==> config.mk <==
export PLATFORM = ihp-sg13g2
export DESIGN_NAME = alu_divider32_seq
export DESIGN_NICKNAME = d
export VERILOG_FILES = /design/src/rtl/alu_divider32_seq_pkg.sv /design/src/rtl/alu_divider32_seq_subtractor32.sv /design/src/rtl/alu_divider32_seq.sv
export SDC_FILE = /design/constraint.sdc
export NUM_CORES = 1
export LEC_CHECK = 0
export BUFFER_PORTS_ARGS = -buffer_cell sg13g2_buf_2
export CAP_MARGIN = 0
export CORE_MARGIN = 20
export CORE_UTILIZATION = 50
export CTS_BUF_LIST = sg13g2_buf_2
export CTS_CLUSTER_DIAMETER = 40
export DETAILED_ROUTE_END_ITERATION = 8
export HOLD_SLACK_MARGIN = 0.08
export PLACE_DENSITY = 0.74
export SLEW_MARGIN = 20
export SYNTH_ARGS = -nofsm -noshare
export SYNTH_HDL_FRONTEND = slang
export SYNTH_SLANG_ARGS = --single-unit
==> constraint.sdc <==
create_clock -name clk -period 3.4 [get_ports clk]
set_clock_uncertainty 0.2 [all_clocks]
set_input_delay 0.34 -clock clk [delete_from_list [all_inputs] [get_ports clk]]
set_output_delay 0.34 -clock clk [all_outputs]
set_load 0.1 [all_outputs]
==> src/rtl/alu_divider32_seq_pkg.sv <==
// Shared ALU definitions for the sequential divider.
//   state_t          : divider control FSM states
//   ALU_WIDTH        : ALU datapath width
//   DIV_ZERO_QUOTIENT: quotient reported for a division by zero (all ones)
package alu_divider32_seq_pkg;

  localparam int unsigned ALU_WIDTH = 32;

  typedef enum logic [1:0] {
    S_IDLE = 2'd0,
    S_RUN  = 2'd1,
    S_DONE = 2'd2
  } state_t;

  localparam logic [ALU_WIDTH-1:0] DIV_ZERO_QUOTIENT = '1;

endpackage

==> src/rtl/alu_divider32_seq_subtractor32.sv <==
// 32-bit unsigned subtractor used for the divider's trial subtraction.
// Ports:
//   A, B  : operands
//   Diff  : A - B (modulo 2**32)
//   Bout  : borrow out, 1 when A < B (unsigned)
module subtractor32 (
  output logic        Bout,
  output logic [31:0] Diff,
  input  logic [31:0] A,
  input  logic [31:0] B
);

  assign {Bout, Diff} = {1'b0, A} - {1'b0, B};

endmodule

==> src/rtl/alu_divider32_seq.sv <==
// Multi-cycle unsigned restoring divider, one quotient bit per clock.
// Ports:
//   clk, rst           : clock, synchronous active-high reset
//   start              : request, sampled only while idle
//   dividend, divisor  : operands, captured when a start is accepted
//   busy               : high while iterating
//   done               : one-cycle pulse when results become valid
//   quotient/remainder : results, held until the next completion
//   div_zero           : divisor was zero for the finished operation
module alu_divider32_seq
  import alu_divider32_seq_pkg::*;
#(
  parameter int unsigned WIDTH = ALU_WIDTH,
  parameter int unsigned CNT_W = 6
) (
  input  logic             clk,
  input  logic             rst,
  input  logic             start,
  input  logic [WIDTH-1:0] dividend,
  input  logic [WIDTH-1:0] divisor,
  output logic             busy,
  output logic             done,
  output logic [WIDTH-1:0] quotient,
  output logic [WIDTH-1:0] remainder,
  output logic             div_zero
);

  state_t           state, state_next;
  logic [WIDTH-1:0] r_reg, q_reg, d_reg;
  logic [CNT_W-1:0] count;

  logic             msb;
  logic [WIDTH-1:0] rs, diff, r_next, q_next;
  logic             bout;
  logic             last_iter;

  // Shift the next dividend bit into the partial remainder. The bit shifted
  // out (msb) is the 33rd bit of the partial remainder: when set, Rs >= D is
  // guaranteed and the low 32 bits of the subtraction are still exact.
  assign msb = r_reg[WIDTH-1];
  assign rs  = {r_reg[WIDTH-2:0], q_reg[WIDTH-1]};

  subtractor32 u_sub (
    .Bout (bout),
    .Diff (diff),
    .A    (rs),
    .B    (d_reg)
  );

  always_comb begin
    r_next = rs;
    q_next = {q_reg[WIDTH-2:0], 1'b0};
    if (msb | ~bout) begin
      r_next    = diff;
      q_next[0] = 1'b1;
    end
  end

  assign last_iter = (count == CNT_W'(WIDTH - 1));

  always_comb begin
    state_next = state;
    busy       = 1'b0;
    done       = 1'b0;
    case (state)
      S_IDLE: begin
        if (start) begin
          state_next = (divisor == '0) ? S_DONE : S_RUN;
        end
      end
      S_RUN: begin
        busy = 1'b1;
        if (last_iter) begin
          state_next = S_DONE;
        end
      end
      S_DONE: begin
        done       = 1'b1;
        state_next = S_IDLE;
      end
      default: state_next = S_IDLE;
    endcase
  end

  always_ff @(posedge clk) begin
    if (rst) begin
      state     <= S_IDLE;
      r_reg     <= '0;
      q_reg     <= '0;
      d_reg     <= '0;
      count     <= '0;
      quotient  <= '0;
      remainder <= '0;
      div_zero  <= 1'b0;
    end else begin
      state <= state_next;
      case (state)
        S_IDLE: begin
          if (start) begin
            r_reg    <= '0;
            q_reg    <= dividend;
            d_reg    <= divisor;
            count    <= '0;
            div_zero <= (divisor == '0);
            if (divisor == '0) begin
              quotient  <= DIV_ZERO_QUOTIENT;
              remainder <= dividend;
            end
          end
        end
        S_RUN: begin
          r_reg <= r_next;
          q_reg <= q_next;
          count <= count + CNT_W'(1);
          if (last_iter) begin
            quotient  <= q_next;
            remainder <= r_next;
          end
        end
        default: ;
      endcase
    end
  end

endmodule

==> results.cfg, run 1 <==
[run_status]
status = finished, violations left
violations = max-fanout violations

[clock_tree]
root_buffer = buf_2
cts_tree = done
clkSinkCount = 169
postCtsHoldBufs = 65
clk_pin_slew_ns = 0.08
cts.htree.levels = 5
cts_buffers = 49
cts_resized = 0
cts_max_path_buffers = 3
clkLatencyLatePin_ns = 0.46
post-cts-setup-buffers = 0

[floorplanning]
tap_cells = 0
die_h_um = 229
die-area_sq_um = 52400
io_pins = 134
die_w_um = 229
initial_utilization_pct = 51.1
core_sq_um = 34900
rows = 49

[pwr]
ir_drop_v = 0.00595
p_comb_share_pct = 26.5
powerDensity_nw_per_um2 = 232
power.switching_w = 0.00137
leakage_nw = 916
sw_frac_of_total_pct = 27.4
p_int_w = 0.00364
p_clk_share_pct = 15.5
seq_power_share_pct = 58.0

[critical_path]
reg2reg_depth = 14
crit_fanout = 8
crit_chain = nand2b_2 > a221oi_1 > o21ai_1 > a221oi_1 > a221oi_1 > a221oi_1 > nor4_2 > nor2_2 > buf_1 > buf_1 > nand2_1 > xnor2_1 > nand2_1 > a221oi_1
timing.rr.start = d_reg[1]
end_kind = register
crit_path_frequent_cell = a221oi_1
r2r_slack_ns = 0.41
crit_type = reg2reg
cp.arrival_ns = 3.10
cpPeakStageDelay_ns = 0.29
start_kind = register
r2r-end = remainder[19]
required_ns = 3.51
crit_family = compound AO/OA/AOI/OAI gates
cp_num_buf_inv = 2
crit_slowest_cell = a221oi_1
worstSetupPathDepth = 14

[logic_synthesis]
synth_area_leaders = dfrbpq_1, a21oi_1, nand2_1
synthDistinctLibCells = 36
syn_inst = 1228
yosys_warnings = 1
ys_seq_elements = 169
synth_ff_type = dfrbpq_1
ys_seq_area_share_pct = 46.4
synth_area_sq_um = 17900
avgSynthCellArea_sq_um = 14.5
synth_top_area_share_pct = 46.4
synth.largest_area_cell = dfrbpq_1

[timing]
layout_setup_ws_ns = 0.412
worstMarginPinSlew_ns = 0.377
setup_violations = 0
fin_crit_sh_pct = 87.9
drv_fanout = 1
layout_min_cycle_time_ns = 2.99
final.setup.tns_ns = 0
clock.fmax_mhz = 335
max_slew_margin_pct = 85.0
rsz0062_at_grt = false
hold_viol = 0
drv_slew = 0

[placed_design]
place_area_sq_um = 20100
dp.final_hpwl_um = 33200
gp_congestion = 0.542
place_ws_ns = 0.464
port_buffers = 133

[final_layout]
finalInstanceArea_sq_um = 21600
drive_gt1_share_pct = 11.6
seq_area_sq_um = 8280
fillers = 1929
multiInputGateArea_sq_um = 8370
diodes = 0
final_nets = 1709
areaGrowthSynthToFinish_pct = 21.2
fin_util_pct = 62.0

[detailed_routing]
wl_metal4_um = 1990
route.metal3.wl_um = 18200
postRouteAntennaNets = 0
avgRoutedWirePerCell_um = 25.6
drtIter0Drc = 562
dr.pass1.iters = 5
wl_metal2_um = 22000
via_count = 9618
drt_wl_total_um = 42200
viasPerCell = 5.83
drc = 0

[global_route]
antenna_found_initial = 0
grt_pass1_wl_um = 63800
grt_overflow_total = 0
grt_pass1_vias = 9571
track_usage_pct = 10.5
grt_max_degree = 17

[min_path]
hold_path_depth = 2
worstHoldPathType = reg2reg
hold_end = q_reg[10]
hold_start = q_reg[9]

[run]
drv_cap = 0
==> Yosys cell counts, drive strengths merged (2+ instances only) <==
master    n
and3      4
nand3    16
a22oi    10
xor2     15
a21o      9
o21ai    86
a21oi   179
nor4     16
dfrbpq  169
nor2    100
nor2b    25
and2     11
nand3b    5
nand2   200
and4      2
inv      43
nand2b   32
nor3     93
xnor2    46
or3       8
buf     110
nand4     9
a221oi   25
or2      12
==> how the worst max path moves through the flow <==
stage / from / to / slack [ns]
3_3_place_gp: d_reg[6] / remainder[19] / 0.59
3_5_place_dp: d_reg[1] / remainder[19] / 0.46
5_1_grt: d_reg[6] / remainder[21] / 0.20
6_report: d_reg[1] / remainder[19] / 0.41
2_1_floorplan: d_reg[1] / r_reg[8] / 1.03
4_1_cts: d_reg[1] / remainder[19] / 0.44
==> worst min-delay path: stages (launching register included) <==
cell and delay (ns):
dfrbpq_1 0.21, nand2_1 0.04, a21oi_1 0.06
==> power by group through the flow <==
stage	clock (W)	sequential [W]	combinational, W
6_report	0.000777	0.00291	0.00133
5_1_grt	0.000858	0.00291	0.00146
4_1_cts	0.000776	0.00291	0.00131
3_5_place_dp	0	0.00296	0.00125
3_3_place_gp	0	0.00296	0.00123
2_1_floorplan	0	0.00290	0.00106
==> layout by cell type, fill, tap and decap left out, types with 8 or more instances in the layout <==
cell / count
nand2_1: 200
xnor2_1: 46
xor2_1: 15
a21o_1: 9
nor4_1: 13
nor3_1: 93
a221oi_1: 25
a21oi_1: 179
a22oi_1: 10
dlygate4sd3_1: 65
or2_1: 11
nor2b_1: 24
or3_1: 8
and2_1: 11
buf_2: 182
nor2_1: 99
nand2b_1: 30
tiehi: 169
dfrbpq_1: 169
buf_1: 107
o21ai_1: 86
inv_1: 51
nand3_1: 16
nand4_1: 9
==> per-layer routing <==
layer   GRT usage (%)  vias up  share of wire [%]
Metal1              -     4935                  -
Metal2           27.0     4370                 52
Metal3           16.2      309                 43
Metal4         0.0927        4                4.7
Metal5              0        -              0.019
==> metrics by stage <==
step | total power (W) | hold slack (ns) | cells
2_1_floorplan | 0.00396 | 0.0624 | 1396
3_3_place_gp | 0.00418 | 0.0774 | 1526
3_5_place_dp | 0.00421 | 0.0906 | 1526
4_1_cts | 0.00499 | 0.101 | 1649
5_1_grt | 0.00524 | 0.102 | 1649
6_report | 0.00502 | 0.112 | 1649
==> area by class of cell <==
| type | instances | area share (%) |
|---|---|---|
| sequential | 169 | 38.2 |
| tie | 169 | 5.67 |
| clock buffer | 49 | 2.05 |
| inverter | 43 | 1.09 |
| multi-input combinational | 905 | 38.7 |
| clock inverter | 9 | 0.226 |
| timing repair buffer | 305 | 14.1 |
==> cells by family after synthesis <==
kind of cell / share of synthesized area (%)
mux: 0.102
other cells: 0.0406
xor+xnor: 4.96
flops: 46.4
simple gates: 25.1
buf+inv: 6.72
compound gates: 16.7
No activity file was read; power rests on OpenSTA's default activity.
==> inputs of run 2 (changes only) <==
--- a/config.mk
+++ b/config.mk
@@ -7,7 +7,6 @@
 export LEC_CHECK = 0
 export BUFFER_PORTS_ARGS = -buffer_cell sg13g2_buf_2
 export CAP_MARGIN = 0
-export CORE_MARGIN = 20
 export CORE_UTILIZATION = 50
 export CTS_BUF_LIST = sg13g2_buf_2
 export CTS_CLUSTER_DIAMETER = 40
@@ -17,4 +16,5 @@
 export SLEW_MARGIN = 20
 export SYNTH_ARGS = -nofsm -noshare
 export SYNTH_HDL_FRONTEND = slang
+export SYNTH_HIERARCHICAL = 1
 export SYNTH_SLANG_ARGS = --single-unit
==> run 2 against run 1 <==
  * The flow still finishes with violations (max-fanout violations)
  * Hold slack worse by 0.0064 ns
  * Fmax down 6.8%
  * Count of clock-buffer cells in the layout unchanged
  * Core utilization up 0.96 points
  * Synthesized cell count down 6.2%
  * Final cell count down 2.4%
  * Critical path depth up 3
  * Die area down 4.3%
  * Routed wire length down 13%
  * Global-route usage down 0.83 points
  * Critical endpoint is now remainder[10]
  * Largest cell class unchanged
==> results.cfg, run 2 <==
[critical_path]
cp.arrival_ns = 3.33
worstSetupPathDepth = 17
required_ns = 3.53
cp_num_buf_inv = 2
reg2reg_depth = 17
end_kind = register
crit_chain = nand2b_2 > a221oi_1 > or4_2 > nand3_1 > a22oi_1 > or4_2 > a22oi_1 > o21ai_1 > a221oi_1 > nor4_1 > nand2b_1 > buf_8 > buf_1 > mux2_1 > nand2_1 > a21oi_1 > mux2_1
cpPeakStageDelay_ns = 0.24
r2r_slack_ns = 0.20
crit_slowest_cell = nor4_1
r2r-end = remainder[10]
startpoint = q_reg[31]
crit_family = simple AND/OR/NAND/NOR gates
start_kind = register
crit_end = remainder[10]
crit_fanout = 8
timing.rr.start = q_reg[31]
crit_type = reg2reg

[floorplanning]
tap_cells = 0
io_pins = 134
rows = 49
die_h_um = 224
core_sq_um = 34900
die-area_sq_um = 50200
die_w_um = 224
initial_utilization_pct = 51.1

[final_layout]
final_common_cell = nand2_1
final_nets = 1669
drive_gt1_share_pct = 11.9
areaGrowthSynthToFinish_pct = 23.1
diodes = 0
final_cell_mix = nand2_1, buf_2, dfrbpq_1, tiehi, a21oi_1
fin_util_pct = 62.9

[placed_design]
dp.final_hpwl_um = 28900
port_buffers = 133
gp_congestion = 0.531

[logic_synthesis]
avgSynthCellArea_sq_um = 15.5
yosys_warnings = 4
synth_top_area_share_pct = 46.4
ys_seq_area_share_pct = 46.4
synthDistinctLibCells = 35
synth_area_sq_um = 17900
syn_inst = 1152
synth.largest_area_cell = dfrbpq_1
synth_area_leaders = dfrbpq_1, nand2_1, a21oi_1
ys_seq_elements = 169
synth_ff_type = dfrbpq_1
yosysMostFrequentCell = nand2_1
synthTopCellsByCount = nand2_1, dfrbpq_1, a21oi_1, inv_1, a221oi_1

[pwr]
p_int_w = 0.00484
sw_frac_of_total_pct = 30.6
power.switching_w = 0.00213
powerDensity_nw_per_um2 = 317
ir_drop_v = 0.0148
seq_power_share_pct = 44.6
finalPower_w = 0.00697
p_comb_share_pct = 44.4
p_clk_share_pct = 11.1
leakage_nw = 914

[detailed_routing]
drtIter0Drc = 439
dr.pass1.iters = 5
via_count = 8995
avgRoutedWirePerCell_um = 22.9
drc = 0
viasPerCell = 5.59
drt_wl_total_um = 36800
postRouteAntennaNets = 0

[timing]
setup_violations = 0
drv_slew = 0
clock.fmax_mhz = 312
max_slew_margin_pct = 81.8
drv_fanout = 1
hold_viol = 0
fin_crit_sh_pct = 94.2
whs_ns = 0.106
layout_min_cycle_time_ns = 3.20
worstMarginPinSlew_ns = 0.457

[min_path]
worstHoldPathType = reg2reg

[global_route]
grt_overflow_total = 0
antenna_found_initial = 0
track_usage_pct = 9.69
grt_max_degree = 17
grt_pass1_wl_um = 58600
grt_pass1_vias = 9204

[clock_tree]
cts_resized = 0
cts_buffers = 49
cts_max_path_buffers = 3
cts.htree.levels = 5
clkSinkCount = 169
clkLatencyLatePin_ns = 0.46
root_buffer = buf_2
clk_pin_slew_ns = 0.07
cts_tree = done

[run_status]
violations = max-fanout violations
status = finished, violations left

[run]
drv_cap = 0
==> run 2: cell types whose count changed after synthesis, moves of 7 or more <==
cell	delta
nor3_1	-80
nor2_1	-70
mux2_1	+64
inv_1	+55
o21ai_1	-54
a21oi_1	-48
a221oi_1	+46
buf_1	-38
nor2b_1	+31
and2_1	+21
nand2_1	+17
xnor2_1	-12
or3_1	-7
==> run 2: worst min-delay path by stage <==
stage / from / endpoint / slack, ns / depth (start not counted)
after floorplan: q_reg[9] / q_reg[10] / 0.08 / 2
after global placement: q_reg[19] / q_reg[20] / 0.09 / 2
after detailed placement: q_reg[6] / q_reg[7] / 0.09 / 2
after CTS: start / count[2] / 0.09 / 5
after global routing: q_reg[21] / q_reg[22] / 0.12 / 2
final: q_reg[6] / q_reg[7] / 0.11 / 2
==> run 2: worst reg2reg max path, stage by stage (launching register included) <==
cell and delay (ns):
dfrbpq_1 0.22, nand2b_2 0.15, a221oi_1 0.18, or4_2 0.15, nand3_1 0.17, a22oi_1 0.18
or4_2 0.17, a22oi_1 0.14, o21ai_1 0.20, a221oi_1 0.14, nor4_1 0.24, nand2b_1 0.19
buf_8 0.13, buf_1 0.18, mux2_1 0.18, nand2_1 0.09, a21oi_1 0.09, mux2_1 0.10
==> run 2: cell families after synthesis <==
| group | after synthesis | synth area share (%) |
|---|---|---|
| XOR/XNOR | 52 | 4.23 |
| buffers and inverters | 167 | 6.63 |
| AO/OA/AOI/OAI | 252 | 15.2 |
| multiplexers | 65 | 6.61 |
| other | 1 | 0.0407 |
| AND/OR/NAND/NOR | 446 | 20.9 |
| flip-flops | 169 | 46.4 |
==> run 2: timing repair <==
item | CTS | global route
hold endpoints to repair | 99 | 2
setup buffers | 0 | 5
endpoints found under the setup margin | 0 | 24
hold buffers | 68 | 1
==> run 2: power groups by stage <==
stage	Clock, W	Combinational [W]	Sequential, W
floorplan	0	0.00243	0.00310
global placement	0	0.00294	0.00315
detailed placement	0	0.00298	0.00316
CTS	0.000776	0.00304	0.00311
global route	0.000874	0.00338	0.00313
finish	0.000773	0.00309	0.00311
==> run 2: through the flow <==
stage               cell area [sq um]  TNS [ns]  instances  setup slack, ns
finish                          22000         0       1609            0.196
CTS                             21900         0       1603            0.183
detailed placement              20300         0       1477            0.195
global route                    22000   -0.0210       1609          -0.0147
global placement                20300         0       1477            0.319
floorplan                       19100         0       1320            0.517
==> run 2: cell type report <==
| class | instances | area, sq um |
|---|---|---|
| clock buffer | 49 | 445 |
| timing repair buffer | 300 | 3060 |
| inverter | 98 | 539 |
| tie | 169 | 1230 |
| clock inverter | 9 | 49.0 |
| fill | 1839 | 13000 |
| sequential | 169 | 8280 |
| multi-input combinational | 815 | 8380 |
==> run 2: metal layers <==
layer	share of wire, %	global-route usage [%]	wire, um	vias to the layer above
Metal5	0	0	0	-
Metal4	2.7	0.217	1010	0
Metal3	47	16.5	17300	183
Metal2	50	22.7	18500	4038
Metal1	-	-	-	4774
==> inputs of run 3 (changes only) <==
--- a/config.mk
+++ b/config.mk
@@ -5,14 +5,17 @@
 export SDC_FILE = /design/constraint.sdc
 export NUM_CORES = 1
 export LEC_CHECK = 0
+export ABC_AREA = 1
 export BUFFER_PORTS_ARGS = -buffer_cell sg13g2_buf_2
 export CAP_MARGIN = 0
+export CORE_ASPECT_RATIO = 1.75
 export CORE_UTILIZATION = 50
 export CTS_BUF_LIST = sg13g2_buf_2
 export CTS_CLUSTER_DIAMETER = 40
 export DETAILED_ROUTE_END_ITERATION = 8
+export GPL_ROUTABILITY_DRIVEN = 0
 export HOLD_SLACK_MARGIN = 0.08
-export PLACE_DENSITY = 0.74
+export PLACE_DENSITY = 0.73
 export SLEW_MARGIN = 20
 export SYNTH_ARGS = -nofsm -noshare
 export SYNTH_HDL_FRONTEND = slang
==> run 3 against run 2 <==
  * Design area is 2.9% higher
  * Register-to-register slack worse by 0.15 ns
  * Largest cell class is now flip-flops and latches
  * The run still ends with max-fanout violations unresolved
  * Final cell count is 14% higher
  * Critical path type unchanged
==> results.cfg, run 3 <==
[critical_path]
cp_num_buf_inv = 24
crit_family = buffers and inverters
crit_type = reg2reg
cpPeakStageDelay_ns = 0.21
end_kind = register
required_ns = 3.53
cp.arrival_ns = 3.49
r2r_slack_ns = 0.04
crit_path_frequent_cell = buf_1
crit_slowest_cell = dfrbpq_2
start_kind = register
crit_fanout = 2

[logic_synthesis]
synthDistinctLibCells = 27
synth_ff_type = dfrbpq_1
synth_area_sq_um = 18100
synthTopCellsByCount = nand2_1, dfrbpq_1, a21oi_1, inv_1, nor2_1
yosysMostFrequentCell = nand2_1
synth_area_leaders = dfrbpq_1, nand2_1, a21oi_1
synth_top_area_share_pct = 45.7
synth.largest_area_cell = dfrbpq_1
ys_seq_area_share_pct = 45.7
yosys_warnings = 4
syn_inst = 1334
ys_seq_elements = 169
avgSynthCellArea_sq_um = 13.6

[timing]
drv_fanout = 1
hold_viol = 0
fin_crit_sh_pct = 98.8
setup_violations = 0
drv_slew = 0
clock.fmax_mhz = 298
max_slew_margin_pct = 86.8
worstMarginPinSlew_ns = 0.331
layout_min_cycle_time_ns = 3.36

[placed_design]
port_buffers = 133
place_area_sq_um = 20600
dp.final_hpwl_um = 28000
place_inst = 1672

[global_route]
grt_overflow_total = 0
antenna_found_initial = 0
grt_pass1_wl_um = 56800
grt_pass1_vias = 9375
track_usage_pct = 9.31
grt_max_degree = 17

[floorplanning]
rows = 66
core_sq_um = 35800
initial_utilization_pct = 50.6
die_w_um = 179
die_h_um = 287
die-area_sq_um = 51300
io_pins = 134
tap_cells = 0

[final_layout]
finalInstanceArea_sq_um = 22600
areaGrowthSynthToFinish_pct = 24.8
drive_gt1_share_pct = 14.0
final_common_cell = nand2_1
final_nets = 1899
diodes = 0
final_cell_mix = nand2_1, buf_2, tiehi
final_cell_count_no_fill = 1839

[pwr]
leakage_nw = 919
powerDensity_nw_per_um2 = 237
finalPower_w = 0.00536
ir_drop_v = 0.00347

[detailed_routing]
avgRoutedWirePerCell_um = 19.9
viasPerCell = 5.15
drtIter0Drc = 469
postRouteAntennaNets = 0
drc = 0
dr.pass1.iters = 4
drt_wl_total_um = 36500
via_count = 9464

[clock_tree]
root_buffer = buf_2
cts.htree.levels = 5
cts_tree = done
cts_max_path_buffers = 3
cts_buffers = 49
clk_pin_slew_ns = 0.08
clkLatencyLatePin_ns = 0.44
clkSinkCount = 169

[run_status]
violations = max-fanout violations
status = finished, violations left

[min_path]
worstHoldPathType = reg2reg

[run]
drv_cap = 0
[run 3: cell count changes after synthesis, sizes merged, moves of 14 or more]
cell / previous run / this run
o21ai: 32 / 106
nand2b: 36 / 86
nor2b: 56 / 108
xnor2: 34 / 20
nand2: 217 / 240
a21oi: 131 / 154
nor4: 14 / 0
a221oi: 71 / 3
nor2: 29 / 122
nand3: 14 / 78
and2: 32 / 7
inv: 98 / 150
mux2: 65 / 0
[run 3: through the flow]
stage	setup WS (ns)	util, %	setup TNS (ns)	hold slack [ns]
floorplan	0.598	-	0	0.0743
global placement	0.184	57.7	0	0.0957
detailed placement	-0.0356	57.7	-0.122	0.101
CTS	0.00562	62.0	0	0.0973
global route	-0.216	63.2	-2.24	0.140
finish	0.0412	63.2	0	0.117
[run 3: report_power, final]
part | internal [W] | total, W | switching [W]
clock network | 0.000293 | 0.000773 | 0.000479
registers | 0.00297 | 0.00307 | 0.0000967
logic | 0.000527 | 0.00152 | 0.000991
total | 0.00379 | 0.00536 | 0.00157
[run 3: kinds of logic after synthesis]
logic type             after synthesis  share of synthesized area [%]
AND/OR/NAND/NOR                    644                           29.6
flip-flops                         169                           45.7
AO/OA/AOI/OAI                      264                           13.3
XOR/XNOR                            30                           2.40
other                                1                         0.0401
buffers and inverters              226                           8.88
[run 3: layout make-up]
cell class | count | area (sq um)
fillers | 2024 | 13200
flip-flops and latches | 169 | 8290
multi-input cells | 938 | 8230
repair buffers | 355 | 3530
tie cells | 169 | 1230
inverters | 150 | 851
clock buffers | 49 | 445
clock inverters | 9 | 49.0
[run 3: path summary, 6_finish.rpt]
kind              startpoint      endpoint  cells after the start
setup / recovery    d_reg[1]  remainder[9]                     40
hold / removal      count[4]      count[4]                      2
setup reg to reg    d_reg[1]  remainder[9]                     40
hold reg to reg     count[4]      count[4]                      2
[run 3: timing repair]
item | 4_1_cts | 5_1_grt
setup buffers | 0 | 43
resized for setup | 2 | 16
hold buffers | 65 | 1
endpoints found under the setup margin | 7 | 62
pin swaps | 0 | 12
hold endpoints to repair | 101 | 1
[run 3: worst register-to-register path, delay by kind of cell (launching register included)]
family / cells / stage delay, ns
AO/OA/AOI/OAI: 2 / 0.25
XOR/XNOR: 1 / 0.12
buffers and inverters: 24 / 1.61
flip-flops: 1 / 0.21
AND/OR/NAND/NOR: 13 / 0.88
[run 3: metal layers]
metal | part of all wire [%] | vias to the layer above | global-route usage [%] | wire [um]
Metal5 | 0 | - | 0 | 0
Metal1 | - | 5154 | - | -
Metal2 | 56 | 4118 | 24.1 | 20500
Metal3 | 40 | 192 | 13.8 | 14800
Metal4 | 3.3 | 0 | 0.232 | 1200
